## src/rtl/uart_pkg.sv

```systemverilog
// uart_pkg
//   Types and helpers shared by the oversampling receiver (receive_os) and
//   the parametrised transmitter that will reuse the same frame format.
//   Contents:
//     rx_state_t    receiver FSM state encoding
//     parity_t      parity mode with PAR_NONE / PAR_EVEN / PAR_ODD
//     parity_bit()  expected parity bit for a data word under a parity mode
package uart_pkg;

  // Receiver FSM states
  typedef enum logic [2:0] {
    RX_IDLE  = 3'd0,
    RX_START = 3'd1,
    RX_DATA  = 3'd2,
    RX_PAR   = 3'd3,
    RX_STOP  = 3'd4
  } rx_state_t;

  // Parity mode encoding; matches the integer PARITY parameter values
  typedef logic [1:0] parity_t;
  localparam parity_t PAR_NONE = 2'd0;
  localparam parity_t PAR_EVEN = 2'd1;
  localparam parity_t PAR_ODD  = 2'd2;

  // Widest data word any UART in this family carries
  localparam int MAX_DATA_BITS = 9;

  // Expected parity bit for a data word. Narrower words are zero-extended,
  // which leaves the XOR reduction unchanged.
  function automatic logic parity_bit(input logic [MAX_DATA_BITS-1:0] data,
                                      input parity_t mode);
    logic p;
    p = ^data;
    if (mode == PAR_ODD) begin
      parity_bit = ~p;
    end else begin
      parity_bit = p;
    end
  endfunction

endpackage

```

## src/rtl/rx_fifo.sv

```systemverilog
// rx_fifo
//   Synchronous show-ahead FIFO. The head entry is held in a register, so
//   the head output, count, full and empty all change only on a clock edge.
//   When the FIFO is empty the head output reads as zero.
//   Ports:
//     clk, rst_n     clock, asynchronous active-low reset
//     push/push_data write one word (ignored when full unless popping too)
//     pop            remove the head word (ignored when empty)
//     head           current head word (zero when empty)
//     full/empty     occupancy flags
//     count          occupancy, 0..DEPTH
module rx_fifo #(
  parameter int WIDTH = 10,
  parameter int DEPTH = 4
) (
  input  logic                     clk,
  input  logic                     rst_n,
  input  logic                     push,
  input  logic [WIDTH-1:0]         push_data,
  input  logic                     pop,
  output logic [WIDTH-1:0]         head,
  output logic                     full,
  output logic                     empty,
  output logic [$clog2(DEPTH):0]   count
);
  import uart_pkg::*;

  localparam int PTR_W = $clog2(DEPTH);
  localparam logic [PTR_W:0] DEPTH_C = (PTR_W+1)'(DEPTH);
  localparam logic [PTR_W:0] ONE_C   = (PTR_W+1)'(1);

  logic [WIDTH-1:0] r_mem [DEPTH];
  logic [PTR_W-1:0] r_wr_ptr;
  logic [PTR_W-1:0] r_rd_ptr;
  logic [PTR_W:0]   r_count;
  logic [WIDTH-1:0] r_head;

  logic             w_full;
  logic             w_empty;
  logic             w_do_push;
  logic             w_do_pop;
  logic [PTR_W-1:0] w_rd_ptr_inc;
  logic [PTR_W:0]   w_count_nxt;
  logic [WIDTH-1:0] w_head_nxt;

  assign w_full       = (r_count == DEPTH_C);
  assign w_empty      = (r_count == {(PTR_W+1){1'b0}});
  assign w_do_pop     = pop & ~w_empty;
  // A pop frees the slot, so a push into a full FIFO is accepted alongside it
  assign w_do_push    = push & (~w_full | w_do_pop);
  assign w_rd_ptr_inc = r_rd_ptr + PTR_W'(1);

  // Next occupancy and next head word
  always_comb begin
    w_count_nxt = r_count;
    w_head_nxt  = r_head;
    case ({w_do_push, w_do_pop})
      2'b10:   w_count_nxt = r_count + ONE_C;
      2'b01:   w_count_nxt = r_count - ONE_C;
      default: w_count_nxt = r_count;
    endcase
    if (w_do_pop) begin
      // Last word leaving: the new head is the word arriving, if any
      if (r_count == ONE_C) begin
        if (w_do_push) begin
          w_head_nxt = push_data;
        end else begin
          w_head_nxt = {WIDTH{1'b0}};
        end
      end else begin
        w_head_nxt = r_mem[w_rd_ptr_inc];
      end
    end else if (w_empty) begin
      if (w_do_push) begin
        w_head_nxt = push_data;
      end else begin
        w_head_nxt = {WIDTH{1'b0}};
      end
    end else begin
      w_head_nxt = r_head;
    end
  end

  // Pointers, occupancy and head register
  always_ff @(posedge clk or negedge rst_n) begin
    if (!rst_n) begin
      r_wr_ptr <= {PTR_W{1'b0}};
      r_rd_ptr <= {PTR_W{1'b0}};
      r_count  <= {(PTR_W+1){1'b0}};
      r_head   <= {WIDTH{1'b0}};
    end else begin
      if (w_do_push) begin
        r_wr_ptr <= r_wr_ptr + PTR_W'(1);
      end
      if (w_do_pop) begin
        r_rd_ptr <= w_rd_ptr_inc;
      end
      r_count <= w_count_nxt;
      r_head  <= w_head_nxt;
    end
  end

  // Storage array; contents are only read while occupied, so no reset needed
  always_ff @(posedge clk) begin
    if (w_do_push) begin
      r_mem[r_wr_ptr] <= push_data;
    end
  end

  assign head  = r_head;
  assign full  = w_full;
  assign empty = w_empty;
  assign count = r_count;

endmodule

```

## src/rtl/receive_os.sv

```systemverilog
// receive_os
//   Oversampling UART receiver. rxd is synchronised, the start bit is
//   confirmed at its midpoint (a high sample there is a glitch and is
//   dropped), then every further bit is sampled one bit period later, i.e.
//   mid-bit. Completed frames, including ones with errors, are pushed into a
//   show-ahead FIFO together with their parity and framing flags.
//   Ports:
//     clk, rst_n          clock, asynchronous active-low reset
//     rxd                 asynchronous serial input, idles high
//     sample_tick         one-clk pulse at OVERSAMPLE x baud
//     receive_read_en     pop the head word when rda is set
//     clear_errors        clear the sticky overrun flag
//     rda                 FIFO not empty
//     receive_read_line   head data word, LSB = first received bit
//     framing_err         head word saw a 0 in a stop bit
//     parity_err          head word failed parity
//     overrun             sticky; a completed frame was dropped (FIFO full)
//     fifo_count          FIFO occupancy
module receive_os #(
  parameter int DATA_BITS  = 8,
  parameter int OVERSAMPLE = 16,
  parameter int PARITY     = 0,
  parameter int STOP_BITS  = 1,
  parameter int FIFO_DEPTH = 4
) (
  input  logic                          clk,
  input  logic                          rst_n,
  input  logic                          rxd,
  input  logic                          sample_tick,
  input  logic                          receive_read_en,
  input  logic                          clear_errors,
  output logic                          rda,
  output logic [DATA_BITS-1:0]          receive_read_line,
  output logic                          framing_err,
  output logic                          parity_err,
  output logic                          overrun,
  output logic [$clog2(FIFO_DEPTH):0]   fifo_count
);
  import uart_pkg::*;

  localparam int      CNT_W   = $clog2(OVERSAMPLE);
  localparam int      BIT_W   = 4;
  localparam int      WORD_W  = DATA_BITS + 2;
  localparam parity_t P_MODE  = parity_t'(PARITY);
  localparam bit      HAS_PAR = (PARITY != 0);

  localparam logic [CNT_W-1:0] HALF_LAST = CNT_W'(OVERSAMPLE/2 - 1);
  localparam logic [CNT_W-1:0] FULL_LAST = CNT_W'(OVERSAMPLE - 1);
  localparam logic [BIT_W-1:0] DATA_LAST = BIT_W'(DATA_BITS - 1);
  localparam logic [BIT_W-1:0] STOP_LAST = BIT_W'(STOP_BITS - 1);

  // Parameter legality, checked at elaboration
  if ((DATA_BITS < 5) || (DATA_BITS > 9)) begin : g_bad_data_bits
    $error("receive_os: DATA_BITS must be in 5..9");
  end
  if ((OVERSAMPLE < 8) || ((OVERSAMPLE % 2) != 0)) begin : g_bad_oversample
    $error("receive_os: OVERSAMPLE must be even and at least 8");
  end
  if ((PARITY < 0) || (PARITY > 2)) begin : g_bad_parity
    $error("receive_os: PARITY must be 0, 1 or 2");
  end
  if ((STOP_BITS < 1) || (STOP_BITS > 2)) begin : g_bad_stop_bits
    $error("receive_os: STOP_BITS must be 1 or 2");
  end
  if ((FIFO_DEPTH < 2) || ((FIFO_DEPTH & (FIFO_DEPTH - 1)) != 0)) begin : g_bad_depth
    $error("receive_os: FIFO_DEPTH must be a power of 2, at least 2");
  end

  logic                 r_rxd_meta;
  logic                 r_rxs;
  rx_state_t            r_state;
  logic [CNT_W-1:0]     r_tick_cnt;
  logic [BIT_W-1:0]     r_bit_cnt;
  logic [DATA_BITS-1:0] r_shift;
  logic                 r_par_err;
  logic                 r_frm_err;
  logic                 r_overrun;

  rx_state_t            w_state_nxt;
  logic [CNT_W-1:0]     w_tick_cnt_nxt;
  logic [BIT_W-1:0]     w_bit_cnt_nxt;
  logic [DATA_BITS-1:0] w_shift_nxt;
  logic                 w_par_err_nxt;
  logic                 w_frm_err_nxt;
  logic                 w_push;
  logic [WORD_W-1:0]    w_push_word;
  logic [WORD_W-1:0]    w_head;
  logic                 w_full;
  logic                 w_empty;
  logic                 w_pop;
  logic                 w_drop;

  // Two-flop synchroniser on the serial line, preset to the idle level
  always_ff @(posedge clk or negedge rst_n) begin
    if (!rst_n) begin
      r_rxd_meta <= 1'b1;
      r_rxs      <= 1'b1;
    end else begin
      r_rxd_meta <= rxd;
      r_rxs      <= r_rxd_meta;
    end
  end

  // Frame FSM next-state and datapath; everything holds between ticks
  always_comb begin
    w_state_nxt    = r_state;
    w_tick_cnt_nxt = r_tick_cnt;
    w_bit_cnt_nxt  = r_bit_cnt;
    w_shift_nxt    = r_shift;
    w_par_err_nxt  = r_par_err;
    w_frm_err_nxt  = r_frm_err;
    w_push         = 1'b0;
    if (sample_tick) begin
      case (r_state)
        RX_IDLE: begin
          if (!r_rxs) begin
            w_state_nxt    = RX_START;
            w_tick_cnt_nxt = {CNT_W{1'b0}};
            w_bit_cnt_nxt  = {BIT_W{1'b0}};
            w_par_err_nxt  = 1'b0;
            w_frm_err_nxt  = 1'b0;
          end else begin
            w_state_nxt = RX_IDLE;
          end
        end
        RX_START: begin
          // Half a bit after the falling edge: still low means a real start
          if (r_tick_cnt == HALF_LAST) begin
            w_tick_cnt_nxt = {CNT_W{1'b0}};
            if (r_rxs) begin
              w_state_nxt = RX_IDLE;
            end else begin
              w_state_nxt = RX_DATA;
            end
          end else begin
            w_tick_cnt_nxt = r_tick_cnt + CNT_W'(1);
          end
        end
        RX_DATA: begin
          if (r_tick_cnt == FULL_LAST) begin
            w_tick_cnt_nxt = {CNT_W{1'b0}};
            // Shift in from the top so the first bit ends up in the LSB
            w_shift_nxt    = {r_rxs, r_shift[DATA_BITS-1:1]};
            if (r_bit_cnt == DATA_LAST) begin
              w_bit_cnt_nxt = {BIT_W{1'b0}};
              if (HAS_PAR) begin
                w_state_nxt = RX_PAR;
              end else begin
                w_state_nxt = RX_STOP;
              end
            end else begin
              w_bit_cnt_nxt = r_bit_cnt + BIT_W'(1);
            end
          end else begin
            w_tick_cnt_nxt = r_tick_cnt + CNT_W'(1);
          end
        end
        RX_PAR: begin
          if (r_tick_cnt == FULL_LAST) begin
            w_tick_cnt_nxt = {CNT_W{1'b0}};
            w_par_err_nxt  = (r_rxs != parity_bit(MAX_DATA_BITS'(r_shift), P_MODE));
            w_state_nxt    = RX_STOP;
          end else begin
            w_tick_cnt_nxt = r_tick_cnt + CNT_W'(1);
          end
        end
        RX_STOP: begin
          if (r_tick_cnt == FULL_LAST) begin
            w_tick_cnt_nxt = {CNT_W{1'b0}};
            w_frm_err_nxt  = r_frm_err | ~r_rxs;
            // Push straight after the last stop sample so the next start
            // bit can be caught even with zero idle time
            if (r_bit_cnt == STOP_LAST) begin
              w_bit_cnt_nxt = {BIT_W{1'b0}};
              w_push        = 1'b1;
              w_state_nxt   = RX_IDLE;
            end else begin
              w_bit_cnt_nxt = r_bit_cnt + BIT_W'(1);
            end
          end else begin
            w_tick_cnt_nxt = r_tick_cnt + CNT_W'(1);
          end
        end
        default: begin
          w_state_nxt    = RX_IDLE;
          w_tick_cnt_nxt = {CNT_W{1'b0}};
          w_bit_cnt_nxt  = {BIT_W{1'b0}};
        end
      endcase
    end else begin
      w_push = 1'b0;
    end
  end

  // Flags include the sample being taken on the pushing tick
  assign w_push_word = {w_par_err_nxt, w_frm_err_nxt, r_shift};

  // FSM state and datapath registers
  always_ff @(posedge clk or negedge rst_n) begin
    if (!rst_n) begin
      r_state    <= RX_IDLE;
      r_tick_cnt <= {CNT_W{1'b0}};
      r_bit_cnt  <= {BIT_W{1'b0}};
      r_shift    <= {DATA_BITS{1'b0}};
      r_par_err  <= 1'b0;
      r_frm_err  <= 1'b0;
    end else begin
      r_state    <= w_state_nxt;
      r_tick_cnt <= w_tick_cnt_nxt;
      r_bit_cnt  <= w_bit_cnt_nxt;
      r_shift    <= w_shift_nxt;
      r_par_err  <= w_par_err_nxt;
      r_frm_err  <= w_frm_err_nxt;
    end
  end

  assign w_pop  = receive_read_en & ~w_empty;
  // A frame is lost only when the FIFO is full and nothing leaves this cycle
  assign w_drop = w_push & w_full & ~w_pop;

  // Sticky overrun; a new drop wins over a simultaneous clear
  always_ff @(posedge clk or negedge rst_n) begin
    if (!rst_n) begin
      r_overrun <= 1'b0;
    end else if (w_drop) begin
      r_overrun <= 1'b1;
    end else if (clear_errors) begin
      r_overrun <= 1'b0;
    end else begin
      r_overrun <= r_overrun;
    end
  end

  rx_fifo #(
    .WIDTH (WORD_W),
    .DEPTH (FIFO_DEPTH)
  ) u_rx_fifo (
    .clk       (clk),
    .rst_n     (rst_n),
    .push      (w_push),
    .push_data (w_push_word),
    .pop       (receive_read_en),
    .head      (w_head),
    .full      (w_full),
    .empty     (w_empty),
    .count     (fifo_count)
  );

  assign rda               = ~w_empty;
  assign receive_read_line = w_head[DATA_BITS-1:0];
  assign framing_err       = w_head[DATA_BITS];
  assign parity_err        = w_head[DATA_BITS+1];
  assign overrun           = r_overrun;

endmodule

```

## config.mk

```make
export PLATFORM = ihp-sg13g2
export DESIGN_NAME = receive_os
export DESIGN_NICKNAME = d
export VERILOG_FILES = /design/src/rtl/uart_pkg.sv /design/src/rtl/rx_fifo.sv /design/src/rtl/receive_os.sv
export SDC_FILE = /design/constraint.sdc
export NUM_CORES = 1
export LEC_CHECK = 0
export BUFFER_PORTS_ARGS = -buffer_cell sg13g2_buf_2
export CAP_MARGIN = 0
export CORE_UTILIZATION = 30
export DETAILED_ROUTE_END_ITERATION = 10
export GPL_ROUTABILITY_DRIVEN = 0
export PLACE_DENSITY = 0.48
export REMOVE_ABC_BUFFERS = 1
export SKIP_CTS_REPAIR_TIMING = 1
export SLEW_MARGIN = 20
export SYNTH_ARGS = -nofsm -noshare
export SYNTH_HDL_FRONTEND = slang
export SYNTH_HIERARCHICAL = 1
export SYNTH_SLANG_ARGS = --single-unit
```

## constraint.sdc

```tcl
create_clock -name clk -period 2.55 [get_ports clk]
set_input_delay 0.3825 -clock clk [delete_from_list [all_inputs] [get_ports clk]]
set_output_delay 0.3825 -clock clk [all_outputs]
set_load 0.05 [all_outputs]
```

==> flow_summary.yaml, run 1 <==
outcome:
  status: "finished with violations"
  violations: "fanout limit"
synthesis:
  syn_avg_cell_area_um2: 21.31
  ys_ff_latch: 81
  synth_warnings: 4
  yosysUniqueCellTypes: 35
  syn_area_um2: 7374
  netlist_instances: 346
  synth_top_area_share_pct: 53.81
  synth_top_area_cell: "dfrbpq_1"
  synth_seq_area_share_pct: 53.81
  synth_top_cells_by_area: "dfrbpq_1, mux2_1, mux4_1, o21ai_1, buf_8"
routing:
  wl_metal2_um: 6616
  wl_metal4_um: 256
  postRouteAntennaNets: 0
  drtIter0Drc: 106
  remaining_drc_errors: 0
  via_count: 2722
  post_drt_wl_per_cell_um: 28.26
  vias_per_cell: 6.144
  wl_metal3_um: 5613
  routed_wirelength_um: 12520
  first_pass_iters: 4
critical_path:
  arrival_ps: 2040
  worstSetupPathType: "flip-flop to flip-flop"
  crit_required_ps: 2720
  critical_path_peak_fanout: 8
  max_stage_delay_ps: 300
  worstSetupStartpointType: "flip-flop"
  worst_path_most_repeated_cell: "buf_1"
  cp_cell_sequence: "nor4_1, and4_1, buf_1, nor2b_1, a22oi_1, buf_1, o21ai_1, mux2_1"
  end_kind: "flip-flop"
  cpMaxStageDelayCell: "nor4_1"
finish:
  drive_above_1_share_pct: 9.932
  fin_cells: 443
  area_delta_synth_final_pct: 15.87
  final_core_util_pct: 35.23
  fillers: 1511
  fin_nets: 436
  antennaDiodeCount: 0
global_routing:
  grt_pass1_vias: 2800
  grt-ovfl-total: 0
  antenna_found_initial: 0
  grt_max_degree: 17
  grtUsageTotal_pct: 4.837
  grt_pass1_wl_um: 19610
sta:
  tightestPinTransition_ps: 468.5
  period_minus_slack_ps: 1862
  drv_fanout: 1
  finalCritPeriodShare_pct: 73.01
  skew_ps: 1.620
  fin_setup_tns_ps: 0
  setup_viol: 0
  max_freq_mhz: 537.2
  slew_headroom_pct: 81.31
  finalMaxSlewViolations: 0
  finalHoldViolCount: 0
  rsz0062_at_grt: "false"
min_path:
  hold_path_class: "primary input to flip-flop"
placed_design:
  dp_hpwl_um: 9170
  io_buffers: 20
  dp_cells: 411
floorplanning:
  std_cell_rows: 41
  fp.dieH_um: 191.8
  start_util_pct: 30.41
  fp.dieArea_um2: 36780
  die-width_um: 191.8
  taps: 0
  boundaryPins: 21
  design.core.area_um2: 24250
clock_tree:
  cts_buffer_depth: 2
  cts.sinks: 81
  cts_buffers: 17
  clk_latency_ps: 290
  cts_tree: "built"
  root_buffer: "buf_8"
  clk_pin_slew_worst_paths_ps: 30
  htreeDepth: 4
power_and_ir_drop:
  p_per_area_nw_per_um2: 426.9
  peakVddDrop_mv: 4.219
  power_leakage_nw: 1035
flow_run:
  max_cap_violations: 0
[synth_stat cells (all sizes together)]
cell,count
nor2b,7
xor2,4
o21ai,28
nand2,11
nand4,7
a21oi,9
nand3,15
inv,24
mux2,57
a21o,1
dfrbpq,81
and4,3
xnor2,10
a22oi,3
or2,2
nand3b,3
nor3,4
nand2b,21
or3,3
nor4,3
nor2,13
and2,4
buf,18
tiehi,1
a221oi,3
mux4,10
and3,1
[placed cells by master, fill, tap and decap left out, types with 4 or more instances in the layout]
| master | count |
|---|---|
| a21oi_1 | 8 |
| and2_1 | 4 |
| buf_1 | 24 |
| buf_16 | 16 |
| buf_2 | 20 |
| dfrbpq_1 | 81 |
| inv_1 | 39 |
| mux2_1 | 57 |
| mux4_1 | 10 |
| nand2_1 | 11 |
| nand2b_1 | 20 |
| nand3_1 | 15 |
| nand4_1 | 7 |
| nor2_1 | 11 |
| nor2b_1 | 6 |
| o21ai_1 | 28 |
| tiehi | 40 |
| xnor2_1 | 10 |
| xor2_1 | 4 |
[layer usage]
layer | GRT usage (%) | part of all wire, %
Metal5 | 0 | 0.27
Metal4 | 0.1212 | 2.0
Metal3 | 7.707 | 45
Metal2 | 11.96 | 53
[report_power, final]
| group | internal, mW | switching, mW |
|---|---|---|
| combinational | 0.141 | 0.192 |
| clock | 0.955 | 0.430 |
| sequential | 1.85 | 0.0782 |
| total | 2.95 | 0.700 |
[path summary, 6_finish.rpt]
kind | start | endpoint | slack (ps) | depth (start not counted)
max | r_bit_cnt[0] | u_rx_fifo/head[6] | 690 | 8
min | rxd | r_rxd_meta | 190 | 2
max reg2reg | r_bit_cnt[0] | u_rx_fifo/head[6] | 690 | 8
min reg2reg | r_rxd_meta | r_rxs | 190 | 0
max in group asynchronous | rst_n | u_rx_fifo/head[5] | 1680 | 3
min in group asynchronous | rst_n | r_rxd_meta | 330 | 1
[state kept, by name (all words and copies together) (netlist names)]
register            flops
overrun                 1
r_bit_cnt               4
r_frm_err               1
r_par_err               1
r_rxd_meta              1
r_rxs                   1
r_shift                 8
r_state                 3
r_tick_cnt              4
u_rx_fifo/count         3
u_rx_fifo/head         10
u_rx_fifo/r_mem        40
u_rx_fifo/r_rd_ptr      2
u_rx_fifo/r_wr_ptr      2
[worst max-delay path, delay by kind of cell, from the launching register on]
family / cells / cell delay (ps)
buffers and inverters: 2 / 380
AO/OA/AOI/OAI: 2 / 290
flip-flops: 1 / 210
multiplexers: 1 / 140
AND/OR/NAND/NOR: 3 / 730
[cells by family after synthesis]
family / count (synthesis) / share of synthesized area [%]
buf+inv: 42 / 5.832
other cells: 1 / 0.09843
flops: 81 / 53.81
mux: 67 / 19.19
compound gates: 44 / 5.830
xor+xnor: 14 / 2.756
simple gates: 97 / 12.48
[metrics by stage]
stage / hold slack (ps) / instance area [um^2] / total power, mW / worst slack, ps
after floorplan: 183.6 / 7357 / 2.171 / 877.4
after global placement: 189.4 / 7713 / 2.268 / 703.5
after detailed placement: 188.2 / 7713 / 2.274 / 699.7
after CTS: 178.4 / 8544 / 3.673 / 685.5
after global routing: 183.2 / 8544 / 3.780 / 517.6
final: 194.9 / 8544 / 3.647 / 688.3
[layout make-up]
class	count	area, um^2	area share [%]
Sequential cell	81	3968	46.44
Timing Repair Buffer	44	355.6	4.162
Clock inverter	15	81.65	0.9556
Inverter	24	130.6	1.529
Multi-Input combinational cell	222	2968	34.74
Clock buffer	17	749.3	8.770
Tie cell	40	290.3	3.398
Power figures use the tool's default switching activity.
==> run 2: changes to the inputs <==
==> constraint.sdc (replaced) <==
create_clock -name clk -period 1.73 [get_ports clk]
set_input_delay 0.2595 -clock clk [delete_from_list [all_inputs] [get_ports clk]]
set_output_delay 0.2595 -clock clk [all_outputs]
set_load 0.05 [all_outputs]
==> run 2 against run 1 <==
Flip-flop and latch count unchanged. The flow still finishes with violations (fanout limit). Worst setup slack worse by 530 ps. Largest cell class unchanged. Utilization up 0.40 points.
==> flow_summary.yaml, run 2 (synthesis results as in run 1) <==
outcome:
  status: "finished with violations"
  violations: "fanout limit"
floorplanning:
  fp.dieH_um: 191.8
  taps: 0
  boundaryPins: 21
  die-width_um: 191.8
  std_cell_rows: 41
  design.core.area_um2: 24250
  fp.dieArea_um2: 36780
  start_util_pct: 30.41
critical_path:
  critical_path_peak_fanout: 6
  reg2reg_slack_ps: 160
  crit_required_ps: 1900
  arrival_ps: 1740
  worst_r2r_endpoint: "u_rx_fifo/r_mem[2][7]"
  worst_path_most_repeated_cell: "buf_1"
  r2r_cells: 6
  cp_cell_sequence: "nor4_1, and4_1, buf_1, nand4_1, buf_1, mux2_1"
  worstSetupStartpointType: "flip-flop"
  worstSetupPathType: "flip-flop to flip-flop"
  end_kind: "flip-flop"
  max_stage_delay_ps: 280
  r2r-start: "r_bit_cnt[0]"
  cpMaxStageDelayCell: "nor4_1"
finish:
  largest_reg_flops: 40
  final_core_util_pct: 35.64
  fin_nets: 447
  antennaDiodeCount: 0
  final_cell_mix: "dfrbpq_1, mux2_1, tiehi, inv_1, buf_1"
  drive_above_1_share_pct: 10.57
  area_delta_synth_final_pct: 17.20
  regMostFlops: "u_rx_fifo/r_mem"
  final_common_cell: "dfrbpq_1"
global_routing:
  globalRoutemetal4Util_pct: 0
  antenna_found_initial: 0
  grt_max_degree: 17
  grt-ovfl-total: 0
  grt_pass1_vias: 2891
  grt_pass1_wl_um: 19850
  use_metal3_pct: 8.369
  busiest_layer: "Metal2"
  metal2_usage_pct: 11.07
  grtUsageTotal_pct: 4.800
sta:
  period_minus_slack_ps: 1567
  skew_ps: 3.277
  finalCritPeriodShare_pct: 90.58
  max_freq_mhz: 638.2
  drv_fanout: 1
  holdWs_ps: 79.74
  finalMaxSlewViolations: 0
  setup_viol: 0
  tightestPinTransition_ps: 369.4
  finalHoldViolCount: 0
  rsz0062_at_grt: "false"
  finalWorstSetupSlack_ps: 163.0
  fin_setup_tns_ps: 0
  slew_headroom_pct: 85.27
flow_run:
  max_cap_violations: 0
min_path:
  hp-start: "rxd"
  worstHoldPathCells: 2
  min_delay_worst_endpoint: "r_rxd_meta"
  hold_path_class: "primary input to flip-flop"
clock_tree:
  clk_pin_slew_worst_paths_ps: 30
  root_buffer: "buf_8"
  cts_buffer_depth: 2
  cts_buffers: 17
  clk_latency_ps: 290
  cts.sinks: 81
  htreeDepth: 4
  cts_tree: "built"
routing:
  drtIter0Drc: 125
  vias_per_cell: 6.015
  postRouteAntennaNets: 0
  via_count: 2731
  remaining_drc_errors: 0
  first_pass_iters: 5
  routed_wirelength_um: 12490
  post_drt_wl_per_cell_um: 27.52
placed_design:
  dp_hpwl_um: 9187
  io_buffers: 20
  dp_slack_ps: 162.9
power_and_ir_drop:
  peakVddDrop_mv: 18.82
  power_leakage_nw: 1024
  p_per_area_nw_per_um2: 621.9
## run 2: cell count changes in the layout (fill, tap and decap cells not counted)
cell,before,now
buf_2,20,22
buf_1,24,31
buf_4,0,2
## run 2: where the power goes
| group | switching [mW] | total [mW] | internal [mW] |
|---|---|---|---|
| Clock | 0.624 | 2.03 | 1.41 |
| Sequential | 0.103 | 2.83 | 2.73 |
| Combinational | 0.299 | 0.513 | 0.214 |
## run 2: worst max-delay path by stage
| stage | startpoint | end | depth (start not counted) |
|---|---|---|---|
| after floorplan | r_state[2] | u_rx_fifo/r_mem[0][0] | 5 |
| after global placement | r_bit_cnt[0] | u_rx_fifo/r_mem[2][9] | 6 |
| after detailed placement | r_bit_cnt[0] | u_rx_fifo/r_mem[2][2] | 6 |
| after CTS | r_bit_cnt[0] | u_rx_fifo/r_mem[2][2] | 6 |
| after global routing | r_bit_cnt[0] | u_rx_fifo/r_mem[2][2] | 6 |
| final | r_bit_cnt[0] | u_rx_fifo/r_mem[2][7] | 6 |
## run 2: cell type report
type / count / area [um^2]
clock inverters: 15 / 81.65
flip-flops and latches: 81 / 3968
repair buffers: 55 / 453.6
tie cells: 40 / 290.3
multi-input cells: 222 / 2968
fillers: 1525 / 15610
clock buffers: 17 / 749.3
inverters: 24 / 130.6
## run 2: critical path: cells and delay by family (launching register included)
family	cells	cell delay, ps
buffers and inverters	2	360
flip-flops	1	200
multiplexers	1	170
AND/OR/NAND/NOR	3	730
## run 2: per-layer routing
metal	share of wire [%]	wire length [um]
Metal2	51	6404
Metal3	47	5898
Metal4	1.3	168
Metal5	0.18	22
## run 2: stage by stage
step | area, um^2 | std cells | power (mW)
4_1_cts | 8642 | 454 | 5.405
5_1_grt | 8642 | 454 | 5.563
3_3_place_gp | 7811 | 422 | 3.353
2_1_floorplan | 7357 | 367 | 3.200
3_5_place_dp | 7811 | 422 | 3.364
6_report | 8642 | 454 | 5.374
==> run 3: changes to the inputs <==
--- a/config.mk
+++ b/config.mk
@@ -6,11 +6,11 @@
 export NUM_CORES = 1
 export LEC_CHECK = 0
 export BUFFER_PORTS_ARGS = -buffer_cell sg13g2_buf_2
-export CAP_MARGIN = 0
-export CORE_UTILIZATION = 30
+export CAP_MARGIN = 20
+export CORE_UTILIZATION = 46
 export DETAILED_ROUTE_END_ITERATION = 10
 export GPL_ROUTABILITY_DRIVEN = 0
-export PLACE_DENSITY = 0.48
+export PLACE_DENSITY = 0.67
 export REMOVE_ABC_BUFFERS = 1
 export SKIP_CTS_REPAIR_TIMING = 1
 export SLEW_MARGIN = 20
==> run 3 against run 2 <==
The run still ends with fanout limit unresolved. Utilization is 17 points higher. Count of clock-buffer cells in the layout unchanged. Flip-flop and latch count unchanged. Cell area decreased by 3.8%. First-iteration DRC count up 34%. Global-route usage rose by 1.5 points. Highest routed layer is now Metal4.
==> flow_summary.yaml, run 3 (synthesis results as in run 1) <==
critical_path:
  max_stage_delay_ps: 220
  r2r_cells: 7
  reg2reg_slack_ps: 210
  crit_start: "r_state[1]"
  crit_required_ps: 1950
  worstSetupPathType: "flip-flop to flip-flop"
  worst_path_most_repeated_cell: "buf_1"
  critical_path_peak_fanout: 7
  worst_r2r_endpoint: "u_rx_fifo/r_mem[1][0]"
  cp_cell_sequence: "nand2b_1, nor2_1, and4_1, buf_1, nand4_1, buf_1, mux2_1"
  cpMaxStageDelayCell: "dfrbpq_1"
  end_kind: "flip-flop"
  r2r-start: "r_state[1]"
  worstSetupStartpointType: "flip-flop"
  arrival_ps: 1740
flow_run:
  max_cap_violations: 0
routing:
  wl_metal3_um: 5262
  routed_wirelength_um: 11370
  drtIter0Drc: 167
  first_pass_iters: 4
  wl_metal2_um: 6042
  wl_metal4_um: 65
  vias_per_cell: 5.810
  remaining_drc_errors: 0
  via_count: 2655
  post_drt_wl_per_cell_um: 24.88
  postRouteAntennaNets: 0
sta:
  period_minus_slack_ps: 1520
  skew_ps: 7.742
  rsz0062_at_grt: "false"
  fin_setup_tns_ps: 0
  max_freq_mhz: 657.9
  drv_fanout: 1
  finalCritPeriodShare_pct: 87.86
  finalMaxSlewViolations: 0
  setup_viol: 0
  finalHoldViolCount: 0
  tightestPinTransition_ps: 287.8
  slew_headroom_pct: 88.52
finish:
  stdcell_area_um2: 8315
  antennaDiodeCount: 0
  fin_cells: 457
  final_common_cell: "dfrbpq_1"
  drive_above_1_share_pct: 10.72
  regMostFlops: "u_rx_fifo/r_mem"
  regArea_um2: 3968
  area_delta_synth_final_pct: 12.77
  final_cell_mix: "dfrbpq_1, mux2_1, tiehi, inv_1, buf_1"
  fin_nets: 450
  multi_input_comb_area_um2: 2979
  largest_reg_flops: 40
  fillers: 836
  final_core_util_pct: 52.81
power_and_ir_drop:
  power_leakage_nw: 512.0
  power.switching_uw: 907.5
  p_seq_share_pct: 61.5
  peakVddDrop_mv: 6.234
  power.internal_mw: 3.665
  clkPwrFrac_pct: 27.0
  swShare_pct: 19.84
  combPwrFrac_pct: 11.5
  p_per_area_nw_per_um2: 550.0
clock_tree:
  cts_buffer_depth: 2
  root_buffer: "buf_4"
  cts.sinks: 81
  clk_latency_ps: 340
  cts_tree: "built"
  cts_buffers: 17
  htreeDepth: 4
  clk_pin_slew_worst_paths_ps: 30
floorplanning:
  die-width_um: 161.6
  start_util_pct: 46.83
  fp.dieH_um: 161.6
  taps: 0
  design.core.area_um2: 15750
  boundaryPins: 21
  fp.dieArea_um2: 26120
  std_cell_rows: 33
outcome:
  violations: "fanout limit"
  status: "finished with violations"
min_path:
  worstHoldPathCells: 2
  min_delay_worst_endpoint: "overrun"
  hold_path_class: "primary input to flip-flop"
  hp-start: "clear_errors"
placed_design:
  dp_cells: 424
  dp_hpwl_um: 8612
  place_area_um2: 7815
  io_buffers: 20
global_routing:
  grt_pass1_wl_um: 18560
  grt-ovfl-total: 0
  grt_pass1_vias: 2857
  antenna_found_initial: 0
  grt_max_degree: 17
  grtUsageTotal_pct: 6.318
-- run 3: worst max path at each step --
stage                                  endpoint  depth (start not counted)
after floorplan           u_rx_fifo/r_mem[0][0]                          5
final                     u_rx_fifo/r_mem[1][0]                          7
after CTS                 u_rx_fifo/r_mem[1][2]                          6
after global routing      u_rx_fifo/r_mem[0][0]                          7
after global placement    u_rx_fifo/r_mem[1][2]                          6
after detailed placement  u_rx_fifo/r_mem[1][2]                          6
-- run 3: worst max-delay path, delay by kind of cell, from the launching register on --
kind | cells | cell delay (ps)
and+or+nand+nor | 4 | 650
DFF | 1 | 220
muxes | 1 | 170
buffers and inverters | 2 | 360
-- run 3: layer usage --
layer | global-route usage, % | vias up | share of wire, %
Metal2 | 15.56 | 1172 | 53
Metal1 | - | 1466 | -
Metal5 | 0 | - | 0
Metal3 | 10.30 | 17 | 46
Metal4 | 0 | 0 | 0.57
-- run 3: metrics by stage --
stage	hold WS, ps	setup slack, ps	total power, mW
floorplan	183.6	57.44	3.200
global placement	185.2	177.0	3.338
detailed placement	187.9	149.7	3.364
CTS	13.23	122.5	4.596
global route	22.21	47.02	4.762
finish	60.87	210.0	4.573
-- run 3: power groups by stage --
stage | Combinational (mW) | Sequential [mW] | Clock, mW
6_report | 0.525 | 2.81 | 1.23
5_1_grt | 0.599 | 2.83 | 1.34
4_1_cts | 0.526 | 2.81 | 1.26
3_5_place_dp | 0.524 | 2.84 | 0
3_3_place_gp | 0.507 | 2.83 | 0
2_1_floorplan | 0.352 | 2.85 | 0
-- run 3: layout make-up --
| class | count | area share (%) |
|---|---|---|
| Clock buffer | 17 | 4.713 |
| Clock inverter | 15 | 0.9819 |
| Inverter | 24 | 1.571 |
| Multi-Input combinational cell | 222 | 35.83 |
| Sequential cell | 81 | 47.72 |
| Tie cell | 40 | 3.491 |
| Timing Repair Buffer | 58 | 5.695 |
